### src/rtl/serial_load_pkg.sv
`default_nettype none
// ============================================================================
// Module   : serial_load_pkg
// Purpose  : Shared types and constants for the serial preload controller.
//            SERIAL_LOAD_PARITY_EN adds one even-parity bit per frame.
// Revision : 1.0 - initial release
// ============================================================================
package serial_load_pkg;

  localparam int DATA_W_DEF = 4;

  typedef enum logic [1:0] {
    IDLE     = 2'd0,
    SHIFT    = 2'd1,
    COMMIT   = 2'd2,
    WAIT_LOW = 2'd3
  } sl_state_t;

  function automatic int exp_bits(input int data_w);
`ifdef SERIAL_LOAD_PARITY_EN
    return data_w + 1;
`else
    return data_w;
`endif
  endfunction

  localparam int EXP_BITS_DEF = exp_bits(DATA_W_DEF);

endpackage
`default_nettype wire

### src/rtl/serial_load_ctrl_pin_sync.sv
`default_nettype none
// ============================================================================
// Module   : pin_sync
// Purpose  : Two-flop synchroniser for an asynchronous pin, with rise/fall
//            detect against a registered copy of the synchronised level.
// Revision : 1.0 - initial release
// ============================================================================
module pin_sync (
  input  logic clk,
  input  logic rst,
  input  logic pin,
  output logic level,
  output logic rise,
  output logic fall
);

  logic meta_q, meta_d;
  logic sync_q, sync_d;
  logic prev_q, prev_d;

  always_comb begin
    meta_d = pin;
    sync_d = meta_q;
    prev_d = sync_q;
  end

  always_ff @(posedge clk) begin
    if (rst) begin
      meta_q <= 1'b0;
      sync_q <= 1'b0;
      prev_q <= 1'b0;
    end else begin
      meta_q <= meta_d;
      sync_q <= sync_d;
      prev_q <= prev_d;
    end
  end

  assign level = sync_q;
  assign rise  = sync_q & ~prev_q;
  assign fall  = ~sync_q & prev_q;

endmodule
`default_nettype wire

### src/rtl/serial_load_ctrl.sv
`default_nettype none
// ============================================================================
// Module   : serial_load_ctrl
// Purpose  : Receives a preload word over a slow serial frame (MSB first) and
//            issues a one-cycle load strobe with the word to the counter.
//            Optional macro SERIAL_LOAD_PARITY_EN: trailing even-parity bit.
// Revision : 1.0 - initial release
// ============================================================================
module serial_load_ctrl
  import serial_load_pkg::*;
#(
  parameter int DATA_W = DATA_W_DEF
) (
  input  logic              clk,
  input  logic              rst,
  input  logic              ser_frame,
  input  logic              ser_clk,
  input  logic              ser_data,
  output logic              load,
  output logic [DATA_W-1:0] c_in,
  output logic              busy,
  output logic              err
);

  localparam int                EXP_BITS = exp_bits(DATA_W);
  localparam int                SH_W     = EXP_BITS;
  localparam int                CNT_W    = $clog2(DATA_W + 3);
  localparam logic [CNT_W-1:0]  CNT_MAX  = CNT_W'(DATA_W + 2);
  localparam logic [CNT_W-1:0]  CNT_EXP  = CNT_W'(EXP_BITS);
  localparam logic [CNT_W-1:0]  SETTLE   = CNT_W'(2);

  logic frame_s, frame_rise, frame_fall;
  logic sclk_s, sclk_rise, sclk_fall;
  logic data_s, data_rise, data_fall;
  logic unused_pins;

  pin_sync u_frame_sync (.clk(clk), .rst(rst), .pin(ser_frame),
                         .level(frame_s), .rise(frame_rise), .fall(frame_fall));
  pin_sync u_sclk_sync  (.clk(clk), .rst(rst), .pin(ser_clk),
                         .level(sclk_s), .rise(sclk_rise), .fall(sclk_fall));
  pin_sync u_data_sync  (.clk(clk), .rst(rst), .pin(ser_data),
                         .level(data_s), .rise(data_rise), .fall(data_fall));

  assign unused_pins = ^{sclk_s, sclk_fall, data_rise, data_fall};

  sl_state_t         state_q, state_d;
  logic [SH_W-1:0]   shreg_q, shreg_d, shift_v;
  logic [CNT_W-1:0]  cnt_q, cnt_d, cnt_v;
  logic              err_q, err_d;
  logic              load_q, load_d;
  logic [DATA_W-1:0] c_in_q, c_in_d;
  logic              from_commit_q, from_commit_d;
  logic              par_ok;
`ifdef SERIAL_LOAD_PARITY_EN
  logic              par_q, par_d, par_v;
`endif

  always_comb begin
    state_d       = state_q;
    shreg_d       = shreg_q;
    cnt_d         = cnt_q;
    err_d         = err_q;
    load_d        = 1'b0;
    c_in_d        = c_in_q;
    from_commit_d = 1'b0;
    shift_v       = shreg_q;
    cnt_v         = cnt_q;
    par_ok        = 1'b1;
`ifdef SERIAL_LOAD_PARITY_EN
    par_d         = par_q;
    par_v         = par_q;
`endif

    // Capture happens before the exit check so a bit coinciding with the
    // frame fall is counted.
    if (sclk_rise) begin
      shift_v = {shreg_q[SH_W-2:0], data_s};
      if (cnt_q != CNT_MAX) cnt_v = cnt_q + CNT_W'(1);
`ifdef SERIAL_LOAD_PARITY_EN
      par_v = par_q ^ data_s;
`endif
    end
`ifdef SERIAL_LOAD_PARITY_EN
    par_ok = ~par_v;
`endif

    case (state_q)
      // The bit counter doubles as a settle timer so that reset-valued
      // synchronisers cannot make a held-high frame look low.
      WAIT_LOW: begin
        if (cnt_q != SETTLE) cnt_d = cnt_q + CNT_W'(1);
        else if (!frame_s)   state_d = IDLE;
      end
      IDLE: begin
        if (frame_rise || (from_commit_q && frame_s)) begin
          state_d = SHIFT;
          shreg_d = '0;
          cnt_d   = '0;
          err_d   = 1'b0;
`ifdef SERIAL_LOAD_PARITY_EN
          par_d   = 1'b0;
`endif
        end
      end
      SHIFT: begin
        shreg_d = shift_v;
        cnt_d   = cnt_v;
`ifdef SERIAL_LOAD_PARITY_EN
        par_d   = par_v;
`endif
        if (frame_fall) begin
          if ((cnt_v == CNT_EXP) && par_ok) begin
            state_d = COMMIT;
          end else begin
            err_d   = 1'b1;
            state_d = IDLE;
          end
        end
      end
      COMMIT: begin
        c_in_d        = shreg_q[SH_W-1 -: DATA_W];
        load_d        = 1'b1;
        from_commit_d = 1'b1;
        state_d       = IDLE;
      end
      default: state_d = WAIT_LOW;
    endcase
  end

  always_ff @(posedge clk) begin
    if (rst) begin
      state_q       <= WAIT_LOW;
      shreg_q       <= '0;
      cnt_q         <= '0;
      err_q         <= 1'b0;
      load_q        <= 1'b0;
      c_in_q        <= '0;
      from_commit_q <= 1'b0;
`ifdef SERIAL_LOAD_PARITY_EN
      par_q         <= 1'b0;
`endif
    end else begin
      state_q       <= state_d;
      shreg_q       <= shreg_d;
      cnt_q         <= cnt_d;
      err_q         <= err_d;
      load_q        <= load_d;
      c_in_q        <= c_in_d;
      from_commit_q <= from_commit_d;
`ifdef SERIAL_LOAD_PARITY_EN
      par_q         <= par_d;
`endif
    end
  end

  assign load = load_q;
  assign c_in = c_in_q;
  assign err  = err_q;
  assign busy = (state_q == SHIFT) || (state_q == COMMIT);

endmodule
`default_nettype wire

### config.mk
export PLATFORM = asap7
export DESIGN_NAME = serial_load_ctrl
export DESIGN_NICKNAME = d
export VERILOG_FILES = /design/src/rtl/serial_load_pkg.sv /design/src/rtl/serial_load_ctrl_pin_sync.sv /design/src/rtl/serial_load_ctrl.sv
export SDC_FILE = /design/constraint.sdc
export NUM_CORES = 1
export LEC_CHECK = 0
export ABC_AREA = 1
export BUFFER_PORTS_ARGS = -buffer_cell BUFx2_ASAP7_75t_R
export CORE_MARGIN = 0.75
export CORE_UTILIZATION = 50
export CORNER = WC
export CTS_CLUSTER_SIZE = 40
export DETAILED_ROUTE_END_ITERATION = 8
export PLACE_DENSITY = 0.7
export SYNTH_ARGS = -nofsm -noshare
export SYNTH_HDL_FRONTEND = slang
export SYNTH_HIERARCHICAL = 1
export SYNTH_MINIMUM_KEEP_SIZE = 0
export SYNTH_SLANG_ARGS = --single-unit
### constraint.sdc
# times in ps, capacitances in fF
create_clock -name clk -period 1100 [get_ports clk]
set_clock_uncertainty 5 [all_clocks]
set_input_delay 220 -clock clk [delete_from_list [all_inputs] [get_ports clk]]
set_output_delay 220 -clock clk [all_outputs]
set_load 1 [all_outputs]
## Word level (Yosys, flattened, before mapping)

Index checks and enable logic that the tools add are counted.

| word-level totals | value |
|---|---|
| flip-flop bits (word level) | 23 |
| bits in read-only memories | 0 |
| output and inout bits | 7 |
| memories kept | 0 |
| latch bits | 0 |
| RAM bits | 0 |
| logic and storage cells | 63 |

| operators by class | value |
|---|---|
| equality and inequality tests | 13 |
| add/subtract/negate cells | 1 |
| bitwise gates (word level) | 6 |
| shifts and indexed selects | 0 |
| multiplexer cells | 19 |
| div/mod/pow operators | 0 |
| reductions and logical operators | 10 |
| $mul | 0 |
| order comparisons | 0 |

Operator list:

| cell | number |
|---|---|
| $ne A2 B2 Y1 const B | 7 |
| $mux W3 | 4 |
| $mux W2 | 5 |
| $pmux W3 S3 | 1 |
| $mux W4 | 2 |
| $pmux W2 S4 | 1 |
| $pmux W4 S2 | 1 |
| $reduce_and A4 Y1 | 2 |
| $reduce_and A3 Y1 | 2 |
| $eq A2 B2 Y1 const B | 2 |
| $mux W1 | 4 |
| $add A3 B1 Y3 const B | 1 |
| $and A1 B1 Y1 | 3 |
| $eq A3 B3 Y1 const B | 1 |
| $ne A3 B2 Y1 const B | 1 |
| $ne A3 B3 Y1 const B | 1 |
| $not A1 Y1 | 3 |
| $reduce_bool A3 Y1 | 1 |
| $eq A2 B1 Y1 const B | 1 |
| $logic_not A2 Y1 | 1 |
| $logic_or A1 B1 Y1 | 2 |
| $pmux W1 S2 | 1 |
| $reduce_bool A2 Y1 | 1 |
| $logic_and A1 B1 Y1 | 1 |

## Depth between registers and ports, before layout

Gate-level depths: netlist of the first run.

| logic depth | value |
|---|---|
| depth after elaboration | 7 |
| gate-level depth with buffers | 11 |

## By module

Netlist of the first run, hierarchy kept.

Modules (own cells, without submodules):

| module | instances | area an instance (um^2) | sequential area each (um^2) | cells each |
|---|---|---|---|---|
| serial_load_ctrl | 1 | 14.216 | 4.374 | 116 |
| pin_sync | 3 | 1.545 | 0.875 | 11 |

## Worst setup path after synthesis of the first run

OpenSTA, ideal clock, no wires.

| path | value |
|---|---|
| kind | flip-flop to output port |
| from | register state_q[1] |
| to | output port busy |
| stages on the path, launching flop included | 5 |
| required time | 875.0 ps |
| path buffers | 0 |
| setup slack | 638.6 ps |
| arrival time | 236.4 ps |
| path through | DFFHQNx1 -> INVx6 -> NOR2x2 -> INVx1 -> NAND2x1 |

| between the ends | value |
|---|---|
| longest elaborated chain between the ends | 2 |
| elaborated cells between the ends (all ways) | 3 |

Ends and longest elaborated chain:

| element | RTL line | RTL |
|---|---|---|
| start: declaration | serial_load_ctrl.sv:46 | `sl_state_t state_q, state_d;` |
| start signal: assignment | serial_load_ctrl.sv:143 | `state_q <= state_d;` |
| $eq A2 B1 Y1 / $eq A2 B2 Y1 (equally long branches) | serial_load_ctrl.sv:159 | `assign busy = (state_q == SHIFT) \|\| (state_q == COMMIT);` |
| $logic_or A1 B1 Y1 (*) | serial_load_ctrl.sv:159 |  |
| end: declaration | serial_load_ctrl.sv:21 | `output logic busy,` |

Mark *: on every way between the ends. The rest lies on a longest branch, timed or not.

## Final worst setup path of the first run

| path | value |
|---|---|
| from | register state_q[0] |
| to | output port busy |

Same word-level chain as after synthesis.

==> run metrics, run 1 <==
CP endpoint kind primary output; Vias/cell between 5 and 6; hold buffers post-CTS 0; global-route wire length before repair slightly above 400 µm; DR DRC count 0; largest net degree at the start of global routing 17; yosys warns 35; Die H ~7.5 µm; Fillers ~190; post-route minimum period between 600 and 700 ps; Net count, final 154; Mapped Nets 147; crit start category register; worst-path cell chain NOR2x2 > INVx1 > NAND2x1 > BUFx2; Avg WL per Cell roughly 1.2 µm; M4 Wirelength approximately 7 µm; Overflow after GRT 0; Post-DP HPWL 185 µm; Num CTS Buffers 3; Row Count 21; clk slew on worst S/H paths just over 60 ps; pwr dens 4470 mW/mm²; Die ar. ~56 µm²; Cells after Synth 142; Max Slew Vio Count 0; fmax approximately 1600 MHz; M2 wire length 90 µm; DR iter-0 viols 26; hold_ws roughly 66 ps; total global-route track usage roughly 5.6%; # port buffers 11; # resized after CTS 0; Worst EP required between 800 and 900 ps; outcome finished clean; max-cap violation count 0; most frequent cells in the layout INVx1 (26), DFFHQNx1 (23), NOR2x1 (17), AOI21x1 (15), BUFx2 (14); clk sinks 23; Mean Syn Cell Area about 0.13 µm²; # IOs 12; Post-CTS Setup Bufs 0; Final Routed Wirelength 222 µm; synthesized cell area between 15 and 20 µm²; hold violation total from the final report 0; Clock Latency Late Sink roughly 72 ps; Crit Path Class reg2out; Synth-to-Final Area Change 8.44%; Setup-failing EPs final 0; routed via count between 900 and 1k; fin area around 20 µm²; Worst path slowest cell DFFHQNx1; CP max FO 7; Placed Area 19.1 µm²; Fin Setup TNS 0 ps; Final Cycle Share 55.3%; Starting Density ~53%; Min-Delay Path Class reg2reg; worst slew pin tran roughly 150 ps; Routed Antenna Nets 0; Ant. Diodes 0; commonest non-fill, non-tap cell in the layout INVx1; clock buffer depth 2; share of layout cells above drive strength 1 approximately 28%; Largest stage delay, worst path roughly 150 ps; RD Place Congestion roughly 0.48; H-tree Lvls 1; Worst Path Arrival about 380 ps; CTS root buf BUFx2; CTS tree done; IR Drop Worst-Case VDD 0.00110 V; RSZ-0062 raised after global routing no; number of global-route vias before repair just over 1k; DRT Pass-1 Iters 2; total core area around 34 µm²; WL M3 between 100 and 150 µm; relative slew slack 52.7%; Die Wd about 7.5 µm; Leak 219 nW
stage by stage:
stage | total power, W | setup WS, ps | utilization, % | cells
floorplan | 0.0000745 | 639 | - | 142
global placement | 0.0000769 | 591 | 56.6 | 186
detailed placement | 0.0000775 | 583 | 56.6 | 186
CTS | 0.0000878 | 490 | 57.8 | 190
global route | 0.0000913 | 472 | 57.8 | 190
finish | 0.0000871 | 492 | 57.8 | 190
area by class of cell:
cell class	count	area, µm²	share of cell area, %
tap	42	1.22	6.29
clock buffer	4	0.423	2.17
sequential	23	6.71	34.4
timing repair buffer	11	0.802	4.12
inverter	31	1.56	8.01
multi-input combinational	79	8.76	45.0
critical path, delay by kind of cell, from the launching register on:
family	cells	cell delay [ps]
simple gates	2	88
buf+inv	2	70
flops	1	151
registers in the layout, summed over array words and instances, names as in the netlist, 2 cells and up:
name,count
cnt_q,3
shreg_q,4
state_q,2
c_in,4
metal layers:
layer	GRT usage (%)	share of wire, %
M2	12.1	41
M3	11.4	52
M7	0	0
M5	2.41	3.2
M4	1.47	3.2
M6	0	0
path summary, 6_finish.rpt:
| kind | from | to | slack, ps | depth (start not counted) |
|---|---|---|---|---|
| worst min-delay path | u_data_sync/meta_q | u_data_sync/level | 66 | 1 |
| worst max register to register | u_sclk_sync/level | shreg_q[3] | 690 | 6 |
| worst min register to register | u_data_sync/meta_q | u_data_sync/level | 66 | 1 |
| worst max-delay path | state_q[0] | busy | 492 | 4 |
report_power, final:
group / internal [W] / switching, W
registers: 0.0000286 / 0.00000684
clock network: 0.00000519 / 0.00000576
logic: 0.0000179 / 0.0000225
Power figures use the tool's default switching activity.
==> run 2: changes to the inputs <==
PLACE_DENSITY = 0.73   (was 0.7)
clock period = 540 ps   (was 1100 ps; I/O delays follow)
==> run 2 against run 1 <==
- sequential power up 100%
- sequential cell count unchanged
- first-iteration DRC count down 35%
- combinational power up 100%
- cell count unchanged
- largest power group unchanged
==> run metrics, run 2 (synthesis results as in run 1) <==
clock buffer depth 2; pre-CTS setup slack between 100 and 150 ps; worst-path cell chain NOR2x2 > INVx1 > NAND2x1 > BUFx2; Placed Area 19.1 µm²; max-cap violation count 0; Int Power between 0.0001 and 0.00015 W; Largest stage delay, worst path approximately 150 ps; pwr dens 9120 mW/mm²; worst slew pin tran about 150 ps; commonest non-fill, non-tap cell in the layout INVx1; clk sinks 23; RSZ-0062 raised after global routing no; fin area roughly 20 µm²; Post-CTS Setup Bufs 0; crit path buf inv count 2; Net count, final 154; Routed Antenna Nets 0; IR Drop Worst-Case VDD ~0.0020 V; hold_ws ~43 ps; clock network power share between 10% and 20%; Final Cycle Share between 90% and 100%; Num CTS Buffers 3; Fin Setup TNS 0 ps; H-tree Lvls 1; largest net degree at the start of global routing 17; total global-route track usage between 5 and 6%; DR DRC count 0; Final Routed Wirelength 225 µm; Worst path slowest cell DFFHQNx1; CTS tree done; Die H ~7.5 µm; DR iter-0 viols 17; Flop pwr share slightly above 40%; Clock Latency Late Sink 73 ps; Avg WL per Cell approximately 1.2 µm; Leak about 220 nW; CP max FO 7; relative slew slack 53.3%; Post-DP HPWL roughly 180 µm; Min-Delay Path Class in2reg; sw frac between 40 and 50%; Max Slew Vio Count 0; Setup-failing EPs final 0; routed via count ~1.0k; fmax around 2000 MHz; global-route wire length before repair a little under 400 µm; Crit path max-delay family flip-flops; most frequent cells in the layout INVx1 (26), DFFHQNx1 (23), NOR2x1 (17), AOI21x1 (15), BUFx2 (14); crit start category register; Vias/cell 5.46; DRT Pass-1 Iters 2; Worst EP required approximately 430 ps; Ant. Diodes 0; Crit Path Class reg2out; Starting Density between 50% and 60%; hold buffers post-CTS 0; clk slew on worst S/H paths between 60 and 70 ps; # IOs 12; Die Wd between 7 and 8 µm; RD Place Congestion around 0.48; Psw 0.0000720 W; Synth-to-Final Area Change 8.44%; outcome finished clean; CTS root buf BUFx2; # port buffers 11; Overflow after GRT 0; Fillers around 180; worst setup margin between 40 and 50 ps; total core area 33.7 µm²; Gate power share a little under half; power consumption ~0.00018 W; hold violation total from the final report 0; number of global-route vias before repair 1,001; # resized after CTS 0; share of layout cells above drive strength 1 ~28%; post-route minimum period a little under 500 ps; Row Count 21; Die ar. 56.1 µm²; Worst Path Arrival ~380 ps; CP endpoint kind primary output
## run 2: cell type report
| class | instances | area (µm²) | area share, % |
|---|---|---|---|
| repair buffers | 11 | 0.802 | 4.12 |
| inverters | 31 | 1.56 | 8.01 |
| clock buffers | 4 | 0.423 | 2.17 |
| flip-flops and latches | 23 | 6.71 | 34.4 |
| well taps | 42 | 1.22 | 6.29 |
| multi-input cells | 79 | 8.76 | 45.0 |
## run 2: tightest hold or removal path, stage by stage
cell and delay (ps):
BUFx2 23, INVx1 11, NOR2x1 12
## run 2: power by group through the flow
stage	logic, W	registers [W]	clock network, W
6_report	0.0000829	0.0000722	0.0000225
5_1_grt	0.0000878	0.0000734	0.0000240
4_1_cts	0.0000834	0.0000723	0.0000230
3_5_place_dp	0.0000830	0.0000741	0
3_3_place_gp	0.0000824	0.0000738	0
2_1_floorplan	0.0000831	0.0000683	0
## run 2: metal layers
| layer | vias to the layer above | GRT usage, % | wire length, µm |
|---|---|---|---|
| M1 | 445 | - | - |
| M2 | 548 | 11.5 | 93 |
| M3 | 36 | 11.1 | 116 |
| M4 | 9 | 1.40 | 10 |
| M5 | 0 | 2.41 | 5 |
| M6 | 0 | 0 | 0 |
| M7 | - | 0 | 0 |
## run 2: final timing paths
kind / from / to / slack (ps) / cells past startpoint
worst max-delay path: state_q[0] / busy / 48 / 4
worst min-delay path: ser_data / u_data_sync/meta_q / 43 / 3
worst max register to register: u_sclk_sync/level / shreg_q[2] / 133 / 6
worst min register to register: u_frame_sync/meta_q / u_frame_sync/level / 67 / 1
## run 2: per-stage QoR
| step | utilization [%] | std cells |
|---|---|---|
| after floorplan | - | 142 |
| after global placement | 56.6 | 186 |
| after detailed placement | 56.6 | 186 |
| after CTS | 57.8 | 190 |
| after global routing | 57.8 | 190 |
| final | 57.8 | 190 |
==> run 3: changes to the inputs <==
--- a/config.mk
+++ b/config.mk
@@ -8,4 +8,5 @@
 export ABC_AREA = 1
 export BUFFER_PORTS_ARGS = -buffer_cell BUFx2_ASAP7_75t_R
+export CORE_ASPECT_RATIO = 1.2
 export CORE_MARGIN = 0.75
 export CORE_UTILIZATION = 50
@@ -14,4 +15,5 @@
 export DETAILED_ROUTE_END_ITERATION = 8
 export PLACE_DENSITY = 0.73
+export SETUP_SLACK_MARGIN = 10.0
 export SYNTH_ARGS = -nofsm -noshare
 export SYNTH_HDL_FRONTEND = slang
--- a/constraint.sdc
+++ b/constraint.sdc
@@ -4,3 +4,3 @@
 set_input_delay 108 -clock clk [delete_from_list [all_inputs] [get_ports clk]]
 set_output_delay 108 -clock clk [all_outputs]
-set_load 1 [all_outputs]
+set_load 2 [all_outputs]
==> run 3 against run 2 <==
- register-to-register slack hardly changed
- wire length is 0.89% higher
- cell count is 3.2% higher
- sequential cell count stayed put
- largest power group unchanged
==> run metrics, run 3 (synthesis results as in run 1) <==
outcome finished clean; hold violation total from the final report 0; fmax 2020 MHz; largest net degree at the start of global routing 17; IR Drop Worst-Case VDD slightly below 0.004 V; relative slew slack a little over half; Worst path slowest cell DFFHQNx1; power consumption approximately 0.00017 W; Largest stage delay, worst path about 150 ps; # IOs 12; max-cap violation count 0; CP max FO 7; Post-CTS Setup Bufs 0; worst slew pin tran between 100 and 150 ps; CTS root buf BUFx2; Clock Latency Late Sink between 70 and 80 ps; H-tree Lvls 1; Num CTS Buffers 3; DR iter-0 viols 15; Die H around 8.1 µm; share of layout cells above drive strength 1 approximately 28%; CP endpoint kind primary output; Final Cycle Share 91.6%; # port buffers 11; RSZ-0062 raised after global routing no; Starting Density ~50%; hold path startpoint ser_data; routed via count between 1k and 1.5k; Final Routed Wirelength between 200 and 250 µm; number of global-route vias before repair about 1.0k; Vias/cell 5.20; Die Wd roughly 7.0 µm; worst-path cell chain NOR2x2 > INVx1 > NAND2x1 > BUFx2; total core area between 30 and 40 µm²; Setup-failing EPs final 0; Leak ~220 nW; clk slew on worst S/H paths between 50 and 60 ps; Row Count 24; clock buffer depth 2; Fillers 190; Net count, final about 150; hold buffers post-CTS 0; total global-route track usage under 10%; DRT Pass-1 Iters 2; Inst Count DP roughly 190; pre-CTS setup slack approximately 130 ps; Fin Setup TNS 0 ps; hold_ws around 45 ps; clk sinks 23; global-route wire length before repair roughly 430 µm; DR DRC count 0; crit start category register; Avg WL per Cell 1.16 µm; CP Launch Point state_q[0]; Crit Path Class reg2out; worst setup margin between 40 and 50 ps; Ant. Diodes 0; # resized after CTS 0; Worst EP required around 430 ps; Synth-to-Final Area Change 8.68%; post-route minimum period just under 500 ps; RD Place Congestion 0.462; Die ar. approximately 56 µm²; Min-Delay Path Class in2reg; Routed Antenna Nets 0; Worst Path Arrival 382 ps; RR Startpoint u_sclk_sync/level; pwr dens 8930 mW/mm²; Max Slew Vio Count 0; reg2reg setup slack ~130 ps; Non-Filler Instances 196; Post-DP HPWL 177 µm; most frequent cells in the layout INVx1 (26), DFFHQNx1 (23), NOR2x1 (17), AOI21x1 (15), BUFx2 (15); Overflow after GRT 0; commonest non-fill, non-tap cell in the layout INVx1; CTS tree done
[run 3: cell types whose count changed in the layout (fill, tap and decap cells not counted)]
cell    previous run  this run
BUFx10             1         0
BUFx2             14        15
[run 3: path summary, 6_finish.rpt]
check,end,depth (start not counted)
worst min register to register,u_sclk_sync/level,1
worst max-delay path,busy,4
worst min-delay path,u_data_sync/meta_q,3
worst max register to register,shreg_q[2],6
[run 3: metrics by stage]
| stage | util (%) | instance area [µm²] |
|---|---|---|
| global route | 55.2 | 19.5 |
| floorplan | - | 18.0 |
| detailed placement | 54.4 | 19.2 |
| finish | 55.2 | 19.5 |
| CTS | 55.2 | 19.5 |
| global placement | 54.4 | 19.2 |
[run 3: critical path: cells and delay by family (launching register included)]
kind / cells / cell delay [ps]
flip-flops: 1 / 150
buffers and inverters: 2 / 71
AND/OR/NAND/NOR: 2 / 87
[run 3: layout make-up]
class / count / area [µm²] / area share, %
inverter: 31 / 1.56 / 7.99
tap: 48 / 1.40 / 7.17
multi-input combinational: 79 / 8.76 / 44.9
clock buffer: 4 / 0.292 / 1.49
sequential: 23 / 6.71 / 34.4
timing repair buffer: 11 / 0.802 / 4.11
[run 3: report_power, final]
group	switching, W	internal [W]	leakage [nW]
combinational	0.0000478	0.0000366	148
sequential	0.0000140	0.0000582	63.7
clock	0.0000117	0.00000589	3.77
total	0.0000734	0.000101	216
[run 3: per-layer routing]
metal / wire [µm] / global-route usage (%) / vias up
M1: - / - / 445
M2: 95 / 13.0 / 531
M3: 111 / 11.1 / 35
M4: 13 / 1.70 / 9
M5: 6 / 2.25 / 0
M6: 0 / 0 / 0
M7: 0 / 0 / -
